File: config.mk
export PLATFORM = ihp-sg13g2
export DESIGN_NAME = control_multi
export DESIGN_NICKNAME = d
export VERILOG_FILES = /design/src/rtl/control_multi.sv
export SDC_FILE = /design/constraint.sdc
export NUM_CORES = 1
export LEC_CHECK = 0
export BUFFER_PORTS_ARGS = -buffer_cell sg13g2_buf_2
export CORE_MARGIN = 20
export CORE_UTILIZATION = 41
export DETAILED_ROUTE_END_ITERATION = 16
export PLACE_DENSITY = 0.68
export SETUP_SLACK_MARGIN = 0.3
export SYNTH_ARGS = -nofsm -noshare
export SYNTH_HDL_FRONTEND = slang
export SYNTH_SLANG_ARGS = --single-unit
File: constraint.sdc
create_clock -name iCLK -period 1.3 [get_ports iCLK]
set_clock_uncertainty 0.15 [all_clocks]
set_input_delay 0.13 -clock iCLK [delete_from_list [all_inputs] [get_ports iCLK]]
set_output_delay 0.13 -clock iCLK [all_outputs]
set_load 0.02 [all_outputs]
File: src/rtl/control_multi.sv
`default_nettype none
// ============================================================================
// Module      : control_multi
// Description : Multicycle LEGv8 control FSM with memory handshake and fault trap
// Revision    : 1.0
// ============================================================================
module control_multi #(
    parameter int MEM_TIMEOUT = 16,
    parameter int CNT_W       = 5
) (
    input  logic        iCLK,
    input  logic        iRST,
    input  logic [10:0] iOPCODE,
    input  logic        iMemReady,
    output logic        oPCWrite,
    output logic        oPCWriteCond,
    output logic        oBranchNot,
    output logic        oIorD,
    output logic        oMemRead,
    output logic        oMemWrite,
    output logic        oIRWrite,
    output logic        oReg2Loc,
    output logic [1:0]  oOrigAULA,
    output logic [1:0]  oOrigBULA,
    output logic [1:0]  oALUop,
    output logic [1:0]  oOrigPC,
    output logic        oMemToReg,
    output logic        oRegWrite,
    output logic        oFault,
    output logic [3:0]  oState
);

    typedef enum logic [3:0] {
        S_FETCH    = 4'd0,
        S_DECODE   = 4'd1,
        S_EXEC_R   = 4'd2,
        S_EXEC_I   = 4'd3,
        S_ALU_WB   = 4'd4,
        S_MEM_ADDR = 4'd5,
        S_MEM_RD   = 4'd6,
        S_MEM_WB   = 4'd7,
        S_MEM_WR   = 4'd8,
        S_BRANCH   = 4'd9,
        S_JUMP     = 4'd10,
        S_FAULT    = 4'd15
    } state_t;

    // Opcode classes (11-bit IR[31:21] fields)
    localparam logic [10:0] OPC_ADD   = 11'b10001011000;
    localparam logic [10:0] OPC_SUB   = 11'b11001011000;
    localparam logic [10:0] OPC_AND   = 11'b10001010000;
    localparam logic [10:0] OPC_ORR   = 11'b10101010000;
    localparam logic [10:0] OPC_EOR   = 11'b11001010000;
    localparam logic [10:0] OPC_LSL   = 11'b11010011011;
    localparam logic [10:0] OPC_LSR   = 11'b11010011010;
    localparam logic [9:0]  OPC_ADDI  = 10'b1001000100;
    localparam logic [9:0]  OPC_SUBI  = 10'b1101000100;
    localparam logic [9:0]  OPC_ANDI  = 10'b1001001000;
    localparam logic [9:0]  OPC_ORRI  = 10'b1011001000;
    localparam logic [9:0]  OPC_EORI  = 10'b1101001000;
    localparam logic [10:0] OPC_LDUR  = 11'b11111000010;
    localparam logic [10:0] OPC_LDURB = 11'b00111000010;
    localparam logic [10:0] OPC_LDURH = 11'b01111000010;
    localparam logic [10:0] OPC_LDURW = 11'b10111000100;
    localparam logic [10:0] OPC_STUR  = 11'b11111000000;
    localparam logic [10:0] OPC_STURB = 11'b00111000000;
    localparam logic [10:0] OPC_STURH = 11'b01111000000;
    localparam logic [10:0] OPC_STURW = 11'b10111000000;
    localparam logic [7:0]  OPC_CBZ   = 8'b10110100;
    localparam logic [7:0]  OPC_CBNZ  = 8'b10110101;
    localparam logic [5:0]  OPC_B     = 6'b000101;

    localparam logic             TIMEOUT_EN = (MEM_TIMEOUT > 0);
    localparam logic [CNT_W-1:0] LAST_WAIT  = (MEM_TIMEOUT > 0) ? CNT_W'(MEM_TIMEOUT - 1) : '0;

    state_t           state;
    state_t           next_state;
    logic [CNT_W-1:0] wait_cnt;
    logic             fault;

    logic is_r, is_i, is_load, is_store, is_cb, is_cbnz, is_b;
    logic mem_wait, timeout;

    always_comb begin
        is_r     = iOPCODE inside {OPC_ADD, OPC_SUB, OPC_AND, OPC_ORR, OPC_EOR, OPC_LSL, OPC_LSR};
        is_i     = iOPCODE[10:1] inside {OPC_ADDI, OPC_SUBI, OPC_ANDI, OPC_ORRI, OPC_EORI};
        is_load  = iOPCODE inside {OPC_LDUR, OPC_LDURB, OPC_LDURH, OPC_LDURW};
        is_store = iOPCODE inside {OPC_STUR, OPC_STURB, OPC_STURH, OPC_STURW};
        is_cbnz  = (iOPCODE[10:3] == OPC_CBNZ);
        is_cb    = (iOPCODE[10:3] == OPC_CBZ) || is_cbnz;
        is_b     = (iOPCODE[10:5] == OPC_B);
    end

    assign mem_wait = (state == S_FETCH) || (state == S_MEM_RD) || (state == S_MEM_WR);
    // A ready in the final allowed cycle still completes the access
    assign timeout  = TIMEOUT_EN && mem_wait && !iMemReady && (wait_cnt == LAST_WAIT);

    always_comb begin
        next_state = state;
        case (state)
            S_FETCH: begin
                if (iMemReady)    next_state = S_DECODE;
                else if (timeout) next_state = S_FAULT;
            end
            S_DECODE: begin
                if (is_r)                      next_state = S_EXEC_R;
                else if (is_i)                 next_state = S_EXEC_I;
                else if (is_load || is_store)  next_state = S_MEM_ADDR;
                else if (is_cb)                next_state = S_BRANCH;
                else if (is_b)                 next_state = S_JUMP;
                else                           next_state = S_FAULT;
            end
            S_EXEC_R:   next_state = S_ALU_WB;
            S_EXEC_I:   next_state = S_ALU_WB;
            S_ALU_WB:   next_state = S_FETCH;
            S_MEM_ADDR: next_state = is_store ? S_MEM_WR : S_MEM_RD;
            S_MEM_RD: begin
                if (iMemReady)    next_state = S_MEM_WB;
                else if (timeout) next_state = S_FAULT;
            end
            S_MEM_WB:   next_state = S_FETCH;
            S_MEM_WR: begin
                if (iMemReady)    next_state = S_FETCH;
                else if (timeout) next_state = S_FAULT;
            end
            S_BRANCH:   next_state = S_FETCH;
            S_JUMP:     next_state = S_FETCH;
            default:    next_state = S_FAULT;
        endcase
    end

    always_ff @(posedge iCLK) begin
        if (iRST) begin
            state    <= S_FETCH;
            wait_cnt <= '0;
            fault    <= 1'b0;
        end else begin
            state <= next_state;
            if (next_state == S_FAULT)
                fault <= 1'b1;
            if (next_state != state || iMemReady || !mem_wait)
                wait_cnt <= '0;
            else if (wait_cnt != {CNT_W{1'b1}})
                wait_cnt <= wait_cnt + 1'b1;
        end
    end

    logic       pc_write, pc_write_cond, branch_not, iord, mem_read, mem_write;
    logic       ir_write, reg2loc, mem_to_reg, reg_write;
    logic [1:0] orig_a, orig_b, alu_op, orig_pc;

    always_comb begin
        pc_write      = 1'b0;
        pc_write_cond = 1'b0;
        branch_not    = 1'b0;
        iord          = 1'b0;
        mem_read      = 1'b0;
        mem_write     = 1'b0;
        ir_write      = 1'b0;
        reg2loc       = 1'b0;
        mem_to_reg    = 1'b0;
        reg_write     = 1'b0;
        orig_a        = 2'b00;
        orig_b        = 2'b00;
        alu_op        = 2'b00;
        orig_pc       = 2'b00;
        case (state)
            S_FETCH: begin
                mem_read = 1'b1;
                orig_b   = 2'b01;
                ir_write = iMemReady;
                pc_write = iMemReady;
            end
            S_DECODE: begin
                orig_b  = 2'b11;
                reg2loc = is_store || is_cb;
            end
            S_EXEC_R: begin
                orig_a = 2'b01;
                alu_op = 2'b10;
            end
            S_EXEC_I: begin
                orig_a = 2'b01;
                orig_b = 2'b10;
                alu_op = 2'b10;
            end
            S_ALU_WB: reg_write = 1'b1;
            S_MEM_ADDR: begin
                orig_a = 2'b01;
                orig_b = 2'b10;
            end
            S_MEM_RD: begin
                mem_read = 1'b1;
                iord     = 1'b1;
            end
            S_MEM_WB: begin
                reg_write  = 1'b1;
                mem_to_reg = 1'b1;
            end
            S_MEM_WR: begin
                mem_write = 1'b1;
                iord      = 1'b1;
                reg2loc   = 1'b1;
            end
            S_BRANCH: begin
                orig_a        = 2'b01;
                alu_op        = 2'b01;
                pc_write_cond = 1'b1;
                orig_pc       = 2'b01;
                branch_not    = is_cbnz;
            end
            S_JUMP: begin
                pc_write = 1'b1;
                orig_pc  = 2'b10;
            end
            default: ;
        endcase
    end

    // Reset blanks every output immediately so an in-flight access never commits
    assign oPCWrite     = !iRST && pc_write;
    assign oPCWriteCond = !iRST && pc_write_cond;
    assign oBranchNot   = !iRST && branch_not;
    assign oIorD        = !iRST && iord;
    assign oMemRead     = !iRST && mem_read;
    assign oMemWrite    = !iRST && mem_write;
    assign oIRWrite     = !iRST && ir_write;
    assign oReg2Loc     = !iRST && reg2loc;
    assign oMemToReg    = !iRST && mem_to_reg;
    assign oRegWrite    = !iRST && reg_write;
    assign oFault       = !iRST && fault;
    assign oOrigAULA    = iRST ? 2'b00 : orig_a;
    assign oOrigBULA    = iRST ? 2'b00 : orig_b;
    assign oALUop       = iRST ? 2'b00 : alu_op;
    assign oOrigPC      = iRST ? 2'b00 : orig_pc;
    assign oState       = iRST ? 4'd0  : state;

endmodule
`default_nettype wire

File: ihp-sg13g2_excerpts/config.mk
# Some lines of ihp-sg13g2/config.mk
# The design's config.mk overrides what is set with ?=.
export DONT_USE_CELLS += \
sg13g2_lgcp_1 \
sg13g2_sighold \
sg13g2_slgcp_1 \
sg13g2_dfrbp_2
export MIN_ROUTING_LAYER    ?= Metal2
export MAX_ROUTING_LAYER    ?= Metal5
File: ihp-sg13g2_excerpts/tech.lef
# Some lines of ihp-sg13g2/lef/sg13g2_tech.lef
LAYER Metal2
  TYPE ROUTING ;
  DIRECTION VERTICAL ;
  PITCH 0.48 ;
  WIDTH 0.20 ;
END Metal2
LAYER Metal3
  TYPE ROUTING ;
  DIRECTION HORIZONTAL ;
  PITCH 0.42 ;
  WIDTH 0.20 ;
END Metal3
LAYER Metal4
  TYPE ROUTING ;
  DIRECTION VERTICAL ;
  PITCH 0.48 ;
  WIDTH 0.20 ;
END Metal4
LAYER Metal5
  TYPE ROUTING ;
  DIRECTION HORIZONTAL ;
  PITCH 0.42 ;
  WIDTH 0.20 ;
END Metal5
# Some lines of ihp-sg13g2/lef/sg13g2_stdcell.lef
SITE CoreSite
  CLASS CORE ;
  SIZE 0.48 BY 3.78 ;
END CoreSite
File: ihp-sg13g2_excerpts/setRC.tcl
# Some lines of ihp-sg13g2/setRC.tcl
# Resistance in kohm and capacitance in pF, per um of wire. Final timing uses extracted values instead.
set_layer_rc -layer Metal2 -resistance 2.53519E-03 -capacitance 1.69121E-04
set_layer_rc -layer Metal3 -resistance 1.54329E-03 -capacitance 1.82832E-04
set_layer_rc -layer Metal4 -resistance 6.31424E-04 -capacitance 1.66454E-04
set_layer_rc -layer Metal5 -resistance 6.84051E-04 -capacitance 8.57431E-05
set_wire_rc -signal -resistance 2.07259E-03 -capacitance 1.73072E-04
set_wire_rc -clock -resistance 2.48603E-03 -capacitance 1.44812E-04
File: ihp-sg13g2_excerpts/cells.lib
/* Parts of the Liberty data used for synthesis and timing (excerpt, values as in the source). It
   holds, for a selection of cell families, the type with the most total area after synthesis of run
   1. It also covers part of the worst setup path after layout of run 1. Some of that path's arcs
   have their delay table, with only the index points near the path's slews and loads. Of an arc's
   conditions, only those that set its delay on the path are kept. Other cells, attributes and
   tables are omitted. */
/* ihp-sg13g2/lib/sg13g2_stdcell_typ_1p20V_25C.lib */
library (sg13g2_stdcell_typ_1p20V_25C) {
  delay_model : table_lookup;
  capacitive_load_unit (1,pf);
  leakage_power_unit : "1pW";
  time_unit : "1ns";
  voltage_unit : "1V";
  nom_temperature : 25;
  nom_voltage : 1.2;
  operating_conditions (sg13g2_stdcell_typ_1p20V_25C) {
    process : 1;
    temperature : 25;
    voltage : 1.2;
  }
  lu_table_template (TIMING_DELAY_7x7ds1) {
    variable_1 : input_net_transition;
    variable_2 : total_output_net_capacitance;
  }
  cell (sg13g2_a21oi_1) {
    area : 9.072;
    cell_leakage_power : 114.477;
    pin (Y) {
      direction : "output";
      function : "!((A1*A2)+B1)";
    }
    pin (A1) {
      direction : "input";
      capacitance : 0.00301392;
      rise_capacitance : 0.00298592;
      fall_capacitance : 0.00304192;
    }
    pin (A2) {
      direction : "input";
      capacitance : 0.00304949;
      rise_capacitance : 0.00309582;
      fall_capacitance : 0.00300316;
    }
    pin (B1) {
      direction : "input";
      capacitance : 0.00287829;
      rise_capacitance : 0.0029488;
      fall_capacitance : 0.00280779;
    }
  }
  cell (sg13g2_a221oi_1) {
    area : 14.5152;
    pin (Y) {
      direction : "output";
      function : "!((A1*A2)+(B1*B2)+C1)";
      timing () {
        related_pin : "B1";
        timing_sense : negative_unate;
        timing_type : combinational;
        when : "(A1 * !A2 * B2 * !C1)";
        cell_rise (TIMING_DELAY_7x7ds1) {
          index_1 ("0.174, 0.3294");
          index_2 ("0.001, 0.0234");
          values ( \
            "0.141586, 0.351917", \
            "0.169938, 0.40228" \
          );
        }
      }
    }
    pin (A1) {
      direction : "input";
      capacitance : 0.00296655;
      rise_capacitance : 0.00294125;
      fall_capacitance : 0.00299185;
    }
    pin (A2) {
      direction : "input";
      capacitance : 0.00300247;
      rise_capacitance : 0.00305076;
      fall_capacitance : 0.00295419;
    }
    pin (B1) {
      direction : "input";
      capacitance : 0.00292453;
      rise_capacitance : 0.00291621;
      fall_capacitance : 0.00293285;
    }
    pin (B2) {
      direction : "input";
      capacitance : 0.00302059;
      rise_capacitance : 0.00308525;
      fall_capacitance : 0.00295594;
    }
    pin (C1) {
      direction : "input";
      capacitance : 0.0028559;
      rise_capacitance : 0.00293337;
      fall_capacitance : 0.00277843;
    }
  }
  cell (sg13g2_and2_1) {
    area : 9.072;
    pin (X) {
      direction : "output";
      function : "(A*B)";
      timing () {
        related_pin : "A";
        timing_sense : positive_unate;
        timing_type : combinational;
        cell_fall (TIMING_DELAY_7x7ds1) {
          index_1 ("0.0186, 0.0966");
          index_2 ("0.001, 0.0234");
          values ( \
            "0.0563805, 0.112298", \
            "0.0899375, 0.147249" \
          );
        }
      }
    }
    pin (A) {
      direction : "input";
      capacitance : 0.00254256;
      rise_capacitance : 0.00254437;
      fall_capacitance : 0.00254074;
    }
    pin (B) {
      direction : "input";
      capacitance : 0.00253612;
      rise_capacitance : 0.0025895;
      fall_capacitance : 0.00248274;
    }
  }
  cell (sg13g2_buf_2) {
    area : 9.072;
    pin (X) {
      direction : "output";
      function : "A";
      timing () {
        related_pin : "A";
        timing_sense : positive_unate;
        timing_type : combinational;
        cell_fall (TIMING_DELAY_7x7ds1) {
          index_1 ("0.0186, 0.0966, 0.174");
          index_2 ("0.001, 0.0468, 0.078");
          values ( \
            "0.0610477, 0.122568, 0.157706", \
            "0.0973287, 0.160149, 0.195372", \
            "0.121182, 0.185907, 0.221283" \
          );
        }
      }
    }
    pin (A) {
      direction : "input";
      capacitance : 0.00261926;
      rise_capacitance : 0.002663;
      fall_capacitance : 0.00257552;
    }
  }
  cell (sg13g2_buf_8) {
    area : 23.5872;
    cell_leakage_power : 692.69;
    pin (X) {
      direction : "output";
      function : "A";
    }
    pin (A) {
      direction : "input";
      capacitance : 0.00856578;
      rise_capacitance : 0.00870885;
      fall_capacitance : 0.00842272;
    }
  }
  cell (sg13g2_dfrbpq_1) {
    area : 48.9888;
    cell_leakage_power : 510.516;
    pin (Q) {
      direction : "output";
      function : "IQ";
    }
    pin (CLK) {
      direction : "input";
      capacitance : 0.00276968;
      rise_capacitance : 0.00296935;
      fall_capacitance : 0.00253673;
    }
    pin (D) {
      direction : "input";
      capacitance : 0.00141962;
      rise_capacitance : 0.00140953;
      fall_capacitance : 0.00142972;
    }
    pin (RESET_B) {
      direction : "input";
      capacitance : 0.00508666;
      rise_capacitance : 0.00509659;
      fall_capacitance : 0.00507838;
    }
    ff (IQ,IQN) {
      clear : "RESET_B'";
      clocked_on : "CLK";
      next_state : "D";
    }
  }
  cell (sg13g2_dfrbpq_2) {
    area : 50.8032;
    pin (Q) {
      direction : "output";
      function : "IQ";
      timing () {
        related_pin : "CLK";
        timing_sense : non_unate;
        timing_type : rising_edge;
        cell_fall (TIMING_DELAY_7x7ds1) {
          index_1 ("0.0186, 0.0966");
          index_2 ("0.001, 0.0468");
          values ( \
            "0.166796, 0.229169", \
            "0.204373, 0.266674" \
          );
        }
      }
    }
    pin (CLK) {
      direction : "input";
      capacitance : 0.00277906;
      rise_capacitance : 0.00297907;
      fall_capacitance : 0.00254571;
    }
    pin (D) {
      direction : "input";
      capacitance : 0.00142328;
      rise_capacitance : 0.00141333;
      fall_capacitance : 0.00143324;
    }
    pin (RESET_B) {
      direction : "input";
      capacitance : 0.00513072;
      rise_capacitance : 0.00514108;
      fall_capacitance : 0.00512209;
    }
    ff (IQ,IQN) {
      clear : "RESET_B'";
      clocked_on : "CLK";
      next_state : "D";
    }
  }
  cell (sg13g2_nand4_1) {
    area : 10.8864;
    pin (Y) {
      direction : "output";
      function : "!(A*B*C*D)";
      timing () {
        related_pin : "B";
        timing_sense : negative_unate;
        timing_type : combinational;
        cell_fall (TIMING_DELAY_7x7ds1) {
          index_1 ("0.0966, 0.174, 0.3294");
          index_2 ("0.001, 0.0234, 0.039");
          values ( \
            "0.0971045, 0.281225, 0.404159", \
            "0.115536, 0.311595, 0.435433", \
            "0.142168, 0.366828, 0.495835" \
          );
        }
      }
    }
    pin (A) {
      direction : "input";
      capacitance : 0.00287103;
      rise_capacitance : 0.00290247;
      fall_capacitance : 0.00283958;
    }
    pin (B) {
      direction : "input";
      capacitance : 0.00301034;
      rise_capacitance : 0.00310698;
      fall_capacitance : 0.00291369;
    }
    pin (C) {
      direction : "input";
      capacitance : 0.00302907;
      rise_capacitance : 0.00313842;
      fall_capacitance : 0.00291972;
    }
    pin (D) {
      direction : "input";
      capacitance : 0.00299934;
      rise_capacitance : 0.00312127;
      fall_capacitance : 0.00287742;
    }
  }
  cell (sg13g2_nor2_1) {
    area : 7.2576;
    cell_leakage_power : 82.9235;
    pin (Y) {
      direction : "output";
      function : "!(A+B)";
    }
    pin (A) {
      direction : "input";
      capacitance : 0.00304068;
      rise_capacitance : 0.00301218;
      fall_capacitance : 0.00306918;
    }
    pin (B) {
      direction : "input";
      capacitance : 0.00291906;
      rise_capacitance : 0.00299277;
      fall_capacitance : 0.00284534;
    }
  }
  cell (sg13g2_nor2b_1) {
    area : 9.072;
    pin (Y) {
      direction : "output";
      function : "!(A+!B_N)";
      timing () {
        related_pin : "B_N";
        timing_sense : positive_unate;
        timing_type : combinational;
        cell_rise (TIMING_DELAY_7x7ds1) {
          index_1 ("0.0966, 0.174");
          index_2 ("0.001, 0.0234, 0.039");
          values ( \
            "0.105429, 0.236985, 0.327056", \
            "0.126989, 0.258726, 0.348764" \
          );
        }
      }
    }
    pin (A) {
      direction : "input";
      capacitance : 0.00292348;
      rise_capacitance : 0.00299738;
      fall_capacitance : 0.00284958;
    }
    pin (B_N) {
      direction : "input";
      capacitance : 0.00226593;
      rise_capacitance : 0.00229613;
      fall_capacitance : 0.00223574;
    }
  }
  cell (sg13g2_o21ai_1) {
    area : 9.072;
    cell_leakage_power : 126.64;
    pin (Y) {
      direction : "output";
      function : "!((A1+A2)*B1)";
      timing () {
        related_pin : "A1";
        timing_sense : negative_unate;
        timing_type : combinational;
        cell_rise (TIMING_DELAY_7x7ds1) {
          index_1 ("0.0186, 0.0966");
          index_2 ("0.001, 0.0234, 0.039");
          values ( \
            "0.0668415, 0.223627, 0.330984", \
            "0.0953483, 0.256032, 0.363672" \
          );
        }
      }
    }
    pin (A1) {
      direction : "input";
      capacitance : 0.00337155;
      rise_capacitance : 0.00346418;
      fall_capacitance : 0.00327892;
    }
    pin (A2) {
      direction : "input";
      capacitance : 0.0033406;
      rise_capacitance : 0.00352754;
      fall_capacitance : 0.00315366;
    }
    pin (B1) {
      direction : "input";
      capacitance : 0.00320963;
      rise_capacitance : 0.00329962;
      fall_capacitance : 0.00311964;
    }
  }
}
# Use of the excerpt's cells after synthesis of run 1
[synth_cell_usage]
columns = ["cell", "count", "total_area_um2"]
rows = [
  ["dfrbpq_1", 10, 489.9],
  ["nor2_1", 19, 137.9],
  ["o21ai_1", 11, 99.8],
  ["buf_8", 4, 94.3],
  ["a21oi_1", 10, 90.7],
  ["nor2b_1", 8, 72.6],
  ["a221oi_1", 4, 58.1],
  ["nand4_1", 4, 43.5],
  ["and2_1", 4, 36.3],
  ["buf_2", 2, 18.1],
  ["types not in the excerpt (23)", 76, 752.9],
  ["total", 152, 1894.2],
]

# Cell delays on the worst setup path of the routed design of run 1
# Extracted parasitics: loads include the wires, and delays are computed at the effective capacitance, not at the whole load.
[layout_launch]
path_type = "reg2reg"
launch_clk_at_ns = 0.1582
[layout_path_arcs]
columns = ["cell", "arc", "edges", "input_wire_delay_ns", "in_slew_ns", "fanout", "load_cap_pF", "cell_delay_ns", "t_out_ns"]
rows = [
  ["dfrbpq_2", "CLK to Q", "rise to fall", 0.0000, 0.0578, 5, 0.0215, 0.2133, 0.3716],
  ["buf_2", "A to X", "fall to fall", 0.0005, 0.0456, 5, 0.0260, 0.1071, 0.4791],
  ["and2_1", "A to X", "fall to fall", 0.0004, 0.0520, 2, 0.0092, 0.0914, 0.5709],
  ["o21ai_1", "A1 to Y", "fall to rise", 0.0001, 0.0384, 1, 0.0099, 0.1364, 0.7074],
  ["nand4_1", "B to Y", "rise to fall", 0.0002, 0.1293, 2, 0.0154, 0.2260, 0.9335],
  ["a221oi_1", "B1 to Y", "fall to rise", 0.0004, 0.2039, 1, 0.0042, 0.1778, 1.1117],
  ["nor2b_1", "B_N to Y", "rise to rise", 0.0000, 0.1245, 1, 0.0042, 0.1317, 1.2434],
]
[layout_capture]
t_arrival_ns = 1.2435
required_ns = 1.1855
path_slack_ns = -0.0580

==> results.yml, run 1 <==
cts:
  clock-root-buffer: "buf_2"
  cts.sinks: 10
  cts_max_path_buffers: 2
  cts_tree: "built"
  clk_pin_slew_ns: 0.06
  insertion_delay_ns: 0.16
  htreeDepth: 1
  cts_buffers: 3
synthesis:
  synth_compound_gate_area_share: 0.165
  netlist.top_cell.by_area: "dfrbpq_1"
  yosys.area_share.simple: 0.442
  synthTopCellsByArea: "dfrbpq_1 (26%), nor2_1 (7.3%), nor3_1 (5.3%), o21ai_1 (5.3%), buf_8 (5.0%)"
  yosysSeqAreaShare: 0.259
  synth_comb_area_leader: "simple AND/OR/NAND/NOR gates"
  synth_mux_area_frac: 0.0192
  yosysUniqueCellTypes: 33
  yosysWarnings: 1
  synth_top_cell_area_share: 0.259
  avgSynthCellArea_um2: 12.5
  syn_inst: 152
  syn_area_um2: 1890
  synth-seq-cells: 10
  ys.flop_type: "dfrbpq_1"
  synth_xor_area_frac: 0.00766
cells_and_area:
  seq_area_um2: 503
  n_fill_cell: 217
  final_cell_mix: "buf_2 (38), buf_1 (27), buf_8 (20)"
  area_growth_pct: 60.1
  final_nets: 253
  final_area_um2: 3030
  layout-drive-gt1-share: 0.429
  fin_cells: 238
  antenna_cells: 0
  final_common_cell: "buf_2"
  multi_input_area_um2: 1360
worst_setup_path:
  required_ns: 1.19
  cp-end-kind: "register"
  cp_max_fo: 5
  worstReg2RegEnd: "wait_cnt[4]"
  r2r_start: "state[0]"
  critPathLaunchType: "register"
  timing_worst_setup_path_type: "reg2reg"
  rr_worst_depth: 6
  r2r_slack_ns: -0.06
  endpoint: "wait_cnt[4]"
  arrival_ns: 1.24
  crit_start: "state[0]"
power:
  power.density_nw_per_um2: 667
  p_leak_nw: 109
  peakVddDrop_mv: 4.67
detailed_routing:
  wl_metal3_mm: 2.20
  dr.first_iter.drc_count: 104
  wl_mm: 5.72
  vias: 1406
  avgViaCountPerCell: 5.91
  wl_metal2_mm: 3.03
  dr_wl_metal4_um: 481
  dr.pass1.iters: 4
  detail_route.wl_per_cell_um: 24.0
  drc: 0
  ant_nets: 0
timing:
  slew-limit-headroom: 0.882
  drv_fanout: 0
  worst_hold_slack_ns: 0.146
  layout_setup_ws_ns: -0.0580
  period_share: 1.04
  min_period_ns: 1.36
  worst_pin_slew_ns: 0.297
  drv_slew: 0
  fmax_mhz: 736
  rsz0062_at_grt: "yes"
  setup_violations: 2
  hold_viol: 0
  setup_tns_ns: -0.0617
die:
  dieArea_um2: 11700
  core_um2: 4350
  rows: 17
  ios: 37
  die_w_um: 108
  die_y_um: 108
  tap_cells: 0
  start_util: 0.436
outcome:
  outcome: "finished with violations"
  violations: "setup timing"
placed_design:
  post-place-ws_ns: 0.0000474
  placed_cell_area_um2: 2400
  routabilityCongestion: 0.502
  dp_cells: 214
  dp_hpwl_mm: 4.17
  io_buffers: 35
global_route:
  grt_util_all_layers: 0.0648
  grt_pass1_vias: 1291
  grt_max_degree: 9
  overflow: 0
  grt_antenna_before_repair: 0
  grt_pass1_wl_mm: 8.17
min_path:
  hold_class: "reg2reg"
job:
  cap_violations: 0
## registers in the layout, summed over array words and instances (netlist names)
signal and flops:
state 4, wait_cnt 5, fault 1
## worst min-delay path by stage
stage,start,to,slack [ns],cells past startpoint
after detailed placement,wait_cnt[0],wait_cnt[0],0.14,1
final,wait_cnt[0],wait_cnt[0],0.15,1
after floorplan,wait_cnt[0],wait_cnt[0],0.12,1
after CTS,wait_cnt[0],wait_cnt[0],0.15,1
after global placement,wait_cnt[0],wait_cnt[0],0.13,1
after global routing,wait_cnt[0],wait_cnt[0],0.16,1
## where the power goes
group          internal [mW]  switching, mW
Sequential             0.520         0.0489
Combinational          0.705          0.632
Clock                 0.0544         0.0618
Total                   1.28          0.742
## cells in the mapped netlist, types with 6 or more instances
cell type and count:
nor2_1 19, nor3_1 11, o21ai_1 11, a21oi_1 10
dfrbpq_1 10, inv_1 9, nand2b_1 8, nor2b_1 8
nand2_1 7, and3_1 6, nor4_1 6
## routing by layer
layer | vias up | GRT usage | share of wire
Metal1 | 701 | - | -
Metal2 | 638 | 0.181 | 0.53
Metal3 | 67 | 0.0878 | 0.38
Metal4 | 0 | 0.00301 | 0.084
Metal5 | - | 0 | 0
## cell type report
| type | count | area share |
|---|---|---|
| Sequential cell | 10 | 0.166 |
| Inverter | 10 | 0.0203 |
| Timing Repair Buffer | 82 | 0.327 |
| Tie cell | 11 | 0.0263 |
| Clock buffer | 4 | 0.0114 |
| Multi-Input combinational cell | 121 | 0.449 |
## cell families (layout without fill, tap and decap cells)
| group | after synthesis | in the layout |
|---|---|---|
| AOI/OAI and AO/OA | 30 | 30 |
| muxes | 2 | 2 |
| and+or+nand+nor | 88 | 88 |
| buffers and inverters | 19 | 96 |
| other | 2 | 11 |
| DFF | 10 | 10 |
| xor gates and xnor gates | 1 | 1 |
## worst max-delay path, cell delays in order (launching register included)
cell and delay, ns:
dfrbpq_2 0.21, buf_2 0.11, and2_1 0.09, o21ai_1 0.14, nand4_1 0.23, a221oi_1 0.18, nor2b_1 0.13
## stage by stage
step                      total power [mW]  utilization
final                                 2.02        0.697
after global routing                  2.13        0.697
after CTS                             1.82        0.635
after detailed placement              1.44        0.551
after global placement                1.41        0.551
after floorplan                       1.15            -
## repair_timing
| item | CTS | global route |
|---|---|---|
| resized for setup | 43 | 21 |
| endpoints found under the setup margin | 31 | 31 |
| hold buffers | 0 | 0 |
| setup buffers | 11 | 9 |
| pin swaps | 14 | 17 |
Note: power is estimated with default switching activity, not from simulation.
==> run 2: changes to the inputs <==
Settings changed: ABC_AREA from default to 1, PLACE_DENSITY 0.68 to 0.67.
==> results.yml, run 2 <==
outcome:
  outcome: "finished with violations"
  violations: "setup timing"
synthesis:
  post-synth-top-count-cell: "nand2_1"
  netlist.top_cell.by_area: "dfrbpq_1"
  synth_top_cell_area_share: 0.252
  synthTopCellsByArea: "dfrbpq_1 (25%), nand2_1 (15%), nor2_1 (9.3%), nor2_2 (6.7%), nand2_2 (6.2%)"
  ys.flop_type: "dfrbpq_1"
  yosysUniqueCellTypes: 27
  syn_area_um2: 1950
  syn_inst: 181
  yosysSeqAreaShare: 0.252
  avgSynthCellArea_um2: 10.7
  synth_common_cells: "nand2_1 (41), nor2_1 (25), inv_1 (18)"
  yosysWarnings: 1
  synth-seq-cells: 10
power:
  power.density_nw_per_um2: 596
  peakVddDrop_mv: 3.34
  fin_total_pwr_mw: 1.68
  p_leak_nw: 119
placed_design:
  dp_hpwl_mm: 3.78
  routabilityCongestion: 0.568
  io_buffers: 35
worst_setup_path:
  critPathLaunchType: "register"
  arrival_ns: 1.21
  cp-end-kind: "register"
  cp.buffers_inverters: 1
  cp_slowest_stage_delay_ns: 0.22
  cp_max_fo: 4
  crit_path_frequent_cell: "nor2_2"
  crit_path_cell_trace: "nor2_2, nand2_2, nor2_2, nand2b_2, nand3b_1, buf_1, and3_1, a21oi_2"
  required_ns: 1.18
  crit_family: "simple AND/OR/NAND/NOR gates"
  timing_worst_setup_path_type: "reg2reg"
  slowest_stage: "dfrbpq_2"
die:
  start_util: 0.441
  die_w_um: 109
  dieArea_um2: 11900
  ios: 37
  core_um2: 4410
  tap_cells: 0
  rows: 17
  die_y_um: 109
detailed_routing:
  ant_nets: 0
  wl_metal3_mm: 2.10
  wl_mm: 5.07
  detail_route.wl_per_cell_um: 20.1
  avgViaCountPerCell: 5.24
  drc: 0
  highest_layer: "Metal5"
  wl_metal2_mm: 2.74
  dr.pass1.iters: 4
  dr.first_iter.drc_count: 86
  dr_wl_metal4_um: 233
  vias: 1326
cells_and_area:
  final_cell_mix: "buf_2 (34), nand2_1 (27), nand2_2 (25)"
  layout-drive-gt1-share: 0.451
  largest_reg_flops: 5
  top_register: "wait_cnt"
  area_growth_pct: 44.6
  top_regs: "wait_cnt x5, state x4, fault x1"
  antenna_cells: 0
  final_common_cell: "buf_2"
  final_nets: 268
cts:
  hold_buffers: 0
  clk_pin_slew_ns: 0.06
  cts.sinks: 10
  cts_buffers: 3
  htreeDepth: 1
  cts_max_path_buffers: 2
  clock-root-buffer: "buf_2"
  insertion_delay_ns: 0.16
  cts_tree: "built"
global_route:
  grt_pass1_vias: 1327
  overflow: 0
  grt_antenna_before_repair: 0
  grt_util_all_layers: 0.0544
  grt_pass1_wl_mm: 7.55
  grt_max_degree: 9
timing:
  drv_fanout: 0
  worst_pin_slew_ns: 0.224
  min_period_ns: 1.32
  layout_setup_ws_ns: -0.0220
  rsz0062_at_grt: "yes"
  setup_violations: 1
  worst_hold_slack_ns: 0.155
  slew-limit-headroom: 0.911
  drv_slew: 0
  fmax_mhz: 756
  period_share: 1.02
  hold_viol: 0
min_path:
  hold_class: "in2reg"
job:
  cap_violations: 0
[run 2: changes by cell type in the layout (fill, tap and decap cells not counted), sizes merged, moves of 4 or more]
cell / previous run / this run
buf: 86 / 67
nor4: 7 / 0
a221oi: 4 / 0
nor2: 19 / 37
inv: 10 / 23
nand2b: 8 / 4
nor3: 13 / 4
nand2: 7 / 52
and3: 6 / 1
o21ai: 11 / 6
[run 2: tightest hold or removal path: stages]
cell and delay, ns:
buf_2 0.09, inv_1 0.11, and2_1 0.10
[run 2: kinds of logic (layout without fill, tap and decap cells)]
logic type | after synthesis | in the layout | share of synthesized area
simple gates | 122 | 122 | 0.551
compound gates | 19 | 19 | 0.0905
buf+inv | 27 | 90 | 0.0914
xor+xnor | 1 | 1 | 0.00746
other cells | 2 | 11 | 0.00746
flops | 10 | 10 | 0.252
[run 2: final cells by class]
| cell class | instances | area [um^2] |
|---|---|---|
| Clock buffer | 4 | 34.5 |
| Multi-Input combinational cell | 142 | 1380 |
| Timing Repair Buffer | 63 | 660 |
| Sequential cell | 10 | 499 |
| Tie cell | 11 | 79.8 |
| Fill cell | 245 | 1600 |
| Inverter | 23 | 154 |
[run 2: final timing paths]
| kind | depth (start not counted) | slack [ns] | start | end |
|---|---|---|---|---|
| setup / recovery | 8 | -0.02 | state[2] | state[0] |
| hold / removal | 3 | 0.16 | iRST | state[1] |
| hold reg to reg | 2 | 0.16 | fault | fault |
| setup reg to reg | 8 | -0.02 | state[2] | state[0] |
[run 2: layer usage]
layer   GRT usage  vias up
Metal1          -      693
Metal2      0.142      595
Metal3     0.0830       36
Metal4          0        2
Metal5          0        -
[run 2: power breakdown]
part / internal [mW] / switching (mW)
registers: 0.524 / 0.0577
clock network: 0.0544 / 0.0616
logic: 0.425 / 0.552
total: 1.00 / 0.672
[run 2: stage by stage]
step	setup WS [ns]	cells	setup TNS [ns]	area (um^2)	util
after floorplan	0.200	190	0	2060	-
after global placement	0.0737	227	0	2390	0.542
after detailed placement	0.0388	227	0	2390	0.542
after CTS	0.0937	242	0	2610	0.591
after global routing	-0.0760	253	-0.549	2810	0.638
final	-0.0220	253	-0.0220	2810	0.638
[run 2: repair_timing]
action / CTS / global route
setup buffers: 11 / 11
pin swaps: 11 / 13
gates resized for setup: 17 / 21
endpoints found under the setup margin: 27 / 30
==> run 3: changes to the inputs <==
Settings changed: CORE_MARGIN 20 to 24.
==> results.yml, run 3 (synthesized netlist as in run 2, its figures left out) <==
cells_and_area:
  n_fill_cell: 253
  antenna_cells: 0
  area_growth_pct: 48.0
  largest_reg_flops: 5
  top_register: "wait_cnt"
  fin_cells: 253
  top_regs: "wait_cnt x5, state x4, fault x1"
  final_cell_mix: "buf_2 (34), nand2_1 (32), nand2_2 (20)"
  multi_input_area_um2: 1370
  layout-drive-gt1-share: 0.455
  seq_area_um2: 499
  final_common_cell: "buf_2"
  final_nets: 268
die:
  start_util: 0.441
  tap_cells: 0
  ios: 37
  dieArea_um2: 13700
  die_w_um: 117
  rows: 17
  die_y_um: 117
  core_um2: 4410
timing:
  hold_viol: 0
  setup_violations: 0
  worst_hold_slack_ns: 0.156
  drv_slew: 0
  fmax_mhz: 804
  rsz0062_at_grt: "yes"
  period_share: 0.956
  worst_pin_slew_ns: 0.230
  layout_setup_ws_ns: 0.0569
  drv_fanout: 0
  setup_tns_ns: 0
  min_period_ns: 1.24
  slew-limit-headroom: 0.908
placed_design:
  post-place-ws_ns: 0.0117
  dp_hpwl_mm: 4.03
  routabilityCongestion: 0.545
  io_buffers: 35
  dp_cells: 227
cts:
  cts_tree: "built"
  cts_buffers: 3
  htreeDepth: 1
  hold_buffers: 0
  insertion_delay_ns: 0.16
  cts.sinks: 10
  clk_pin_slew_ns: 0.06
  clock-root-buffer: "buf_2"
  cts_max_path_buffers: 2
global_route:
  grt_antenna_before_repair: 0
  grt_pass1_vias: 1314
  grt_util_all_layers: 0.0491
  grt_max_degree: 9
  overflow: 0
  grt_pass1_wl_mm: 7.93
detailed_routing:
  vias: 1338
  dr.pass1.iters: 4
  wl_mm: 5.13
  dr.first_iter.drc_count: 117
  detail_route.wl_per_cell_um: 20.3
  drc: 0
  avgViaCountPerCell: 5.29
  ant_nets: 0
outcome:
  outcome: "finished, final reports clean"
power:
  fin_total_pwr_mw: 1.73
  power.density_nw_per_um2: 603
  peakVddDrop_mv: 6.09
  p_leak_nw: 115
worst_setup_path:
  crit_path_cell_trace: "nor2_2, buf_1, nand2_2, nor3_2, or2_1, buf_8"
  slowest_stage: "dfrbpq_2"
  critPathLaunchType: "register"
  cp_max_fo: 4
  cp_slowest_stage_delay_ns: 0.23
  arrival_ns: 0.96
  cp-end-kind: "output pin"
  timing_worst_setup_path_type: "reg2out"
  required_ns: 1.02
min_path:
  hold_class: "in2reg"
job:
  cap_violations: 0
-- run 3: cell types whose count changed in the layout (fill, tap and decap cells not counted), moves of 5 or more --
cell / before / now
buf_1: 24 / 19
buf_8: 9 / 14
nand2_1: 27 / 32
nand2_2: 25 / 20
-- run 3: worst max-delay path: cells and delay by family, from the launching register on --
family,cells,cell delay (ns)
DFF,1,0.23
and+or+nand+nor,4,0.39
buffers and inverters,2,0.19
-- run 3: where the power goes --
group	internal, mW	total (mW)	switching [mW]
logic	0.484	1.03	0.551
clock network	0.0544	0.114	0.0598
registers	0.525	0.586	0.0616
-- run 3: per-stage QoR --
stage	instance area [um^2]	utilization
after floorplan	2060	-
after global placement	2390	0.542
after detailed placement	2390	0.542
after CTS	2720	0.616
after global routing	2880	0.653
final	2880	0.653
-- run 3: timing repair --
item                                    in CTS  in global routing
cloned                                       0                  0
pin swaps                                   16                  7
endpoints found under the setup margin      27                 30
gates resized for setup                     25                 17
setup buffers                               18                  4
endpoints found under the hold margin        0                  0
-- run 3: layout make-up --
cell class / count / share of cell area
Clock buffer: 4 / 0.0120
Sequential cell: 10 / 0.173
Multi-Input combinational cell: 142 / 0.474
Timing Repair Buffer: 63 / 0.258
Tie cell: 11 / 0.0277
Inverter: 23 / 0.0548
-- run 3: layer usage --
layer / global-route usage / vias up / routed length [um]
Metal5: 0 / - / 0
Metal2: 0.129 / 600 / 2640
Metal4: 0 / 0 / 296
Metal3: 0.0741 / 45 / 2190
Metal1: - / 693 / -
-- run 3: path summary, 6_finish.rpt --
kind                               start        to  slack [ns]  cells after the start
worst max-delay path            state[2]  oPCWrite        0.06                      6
worst min-delay path                iRST  state[1]        0.16                      3
worst max register to register  state[2]     fault        0.06                     11
worst min register to register     fault     fault        0.17                      2
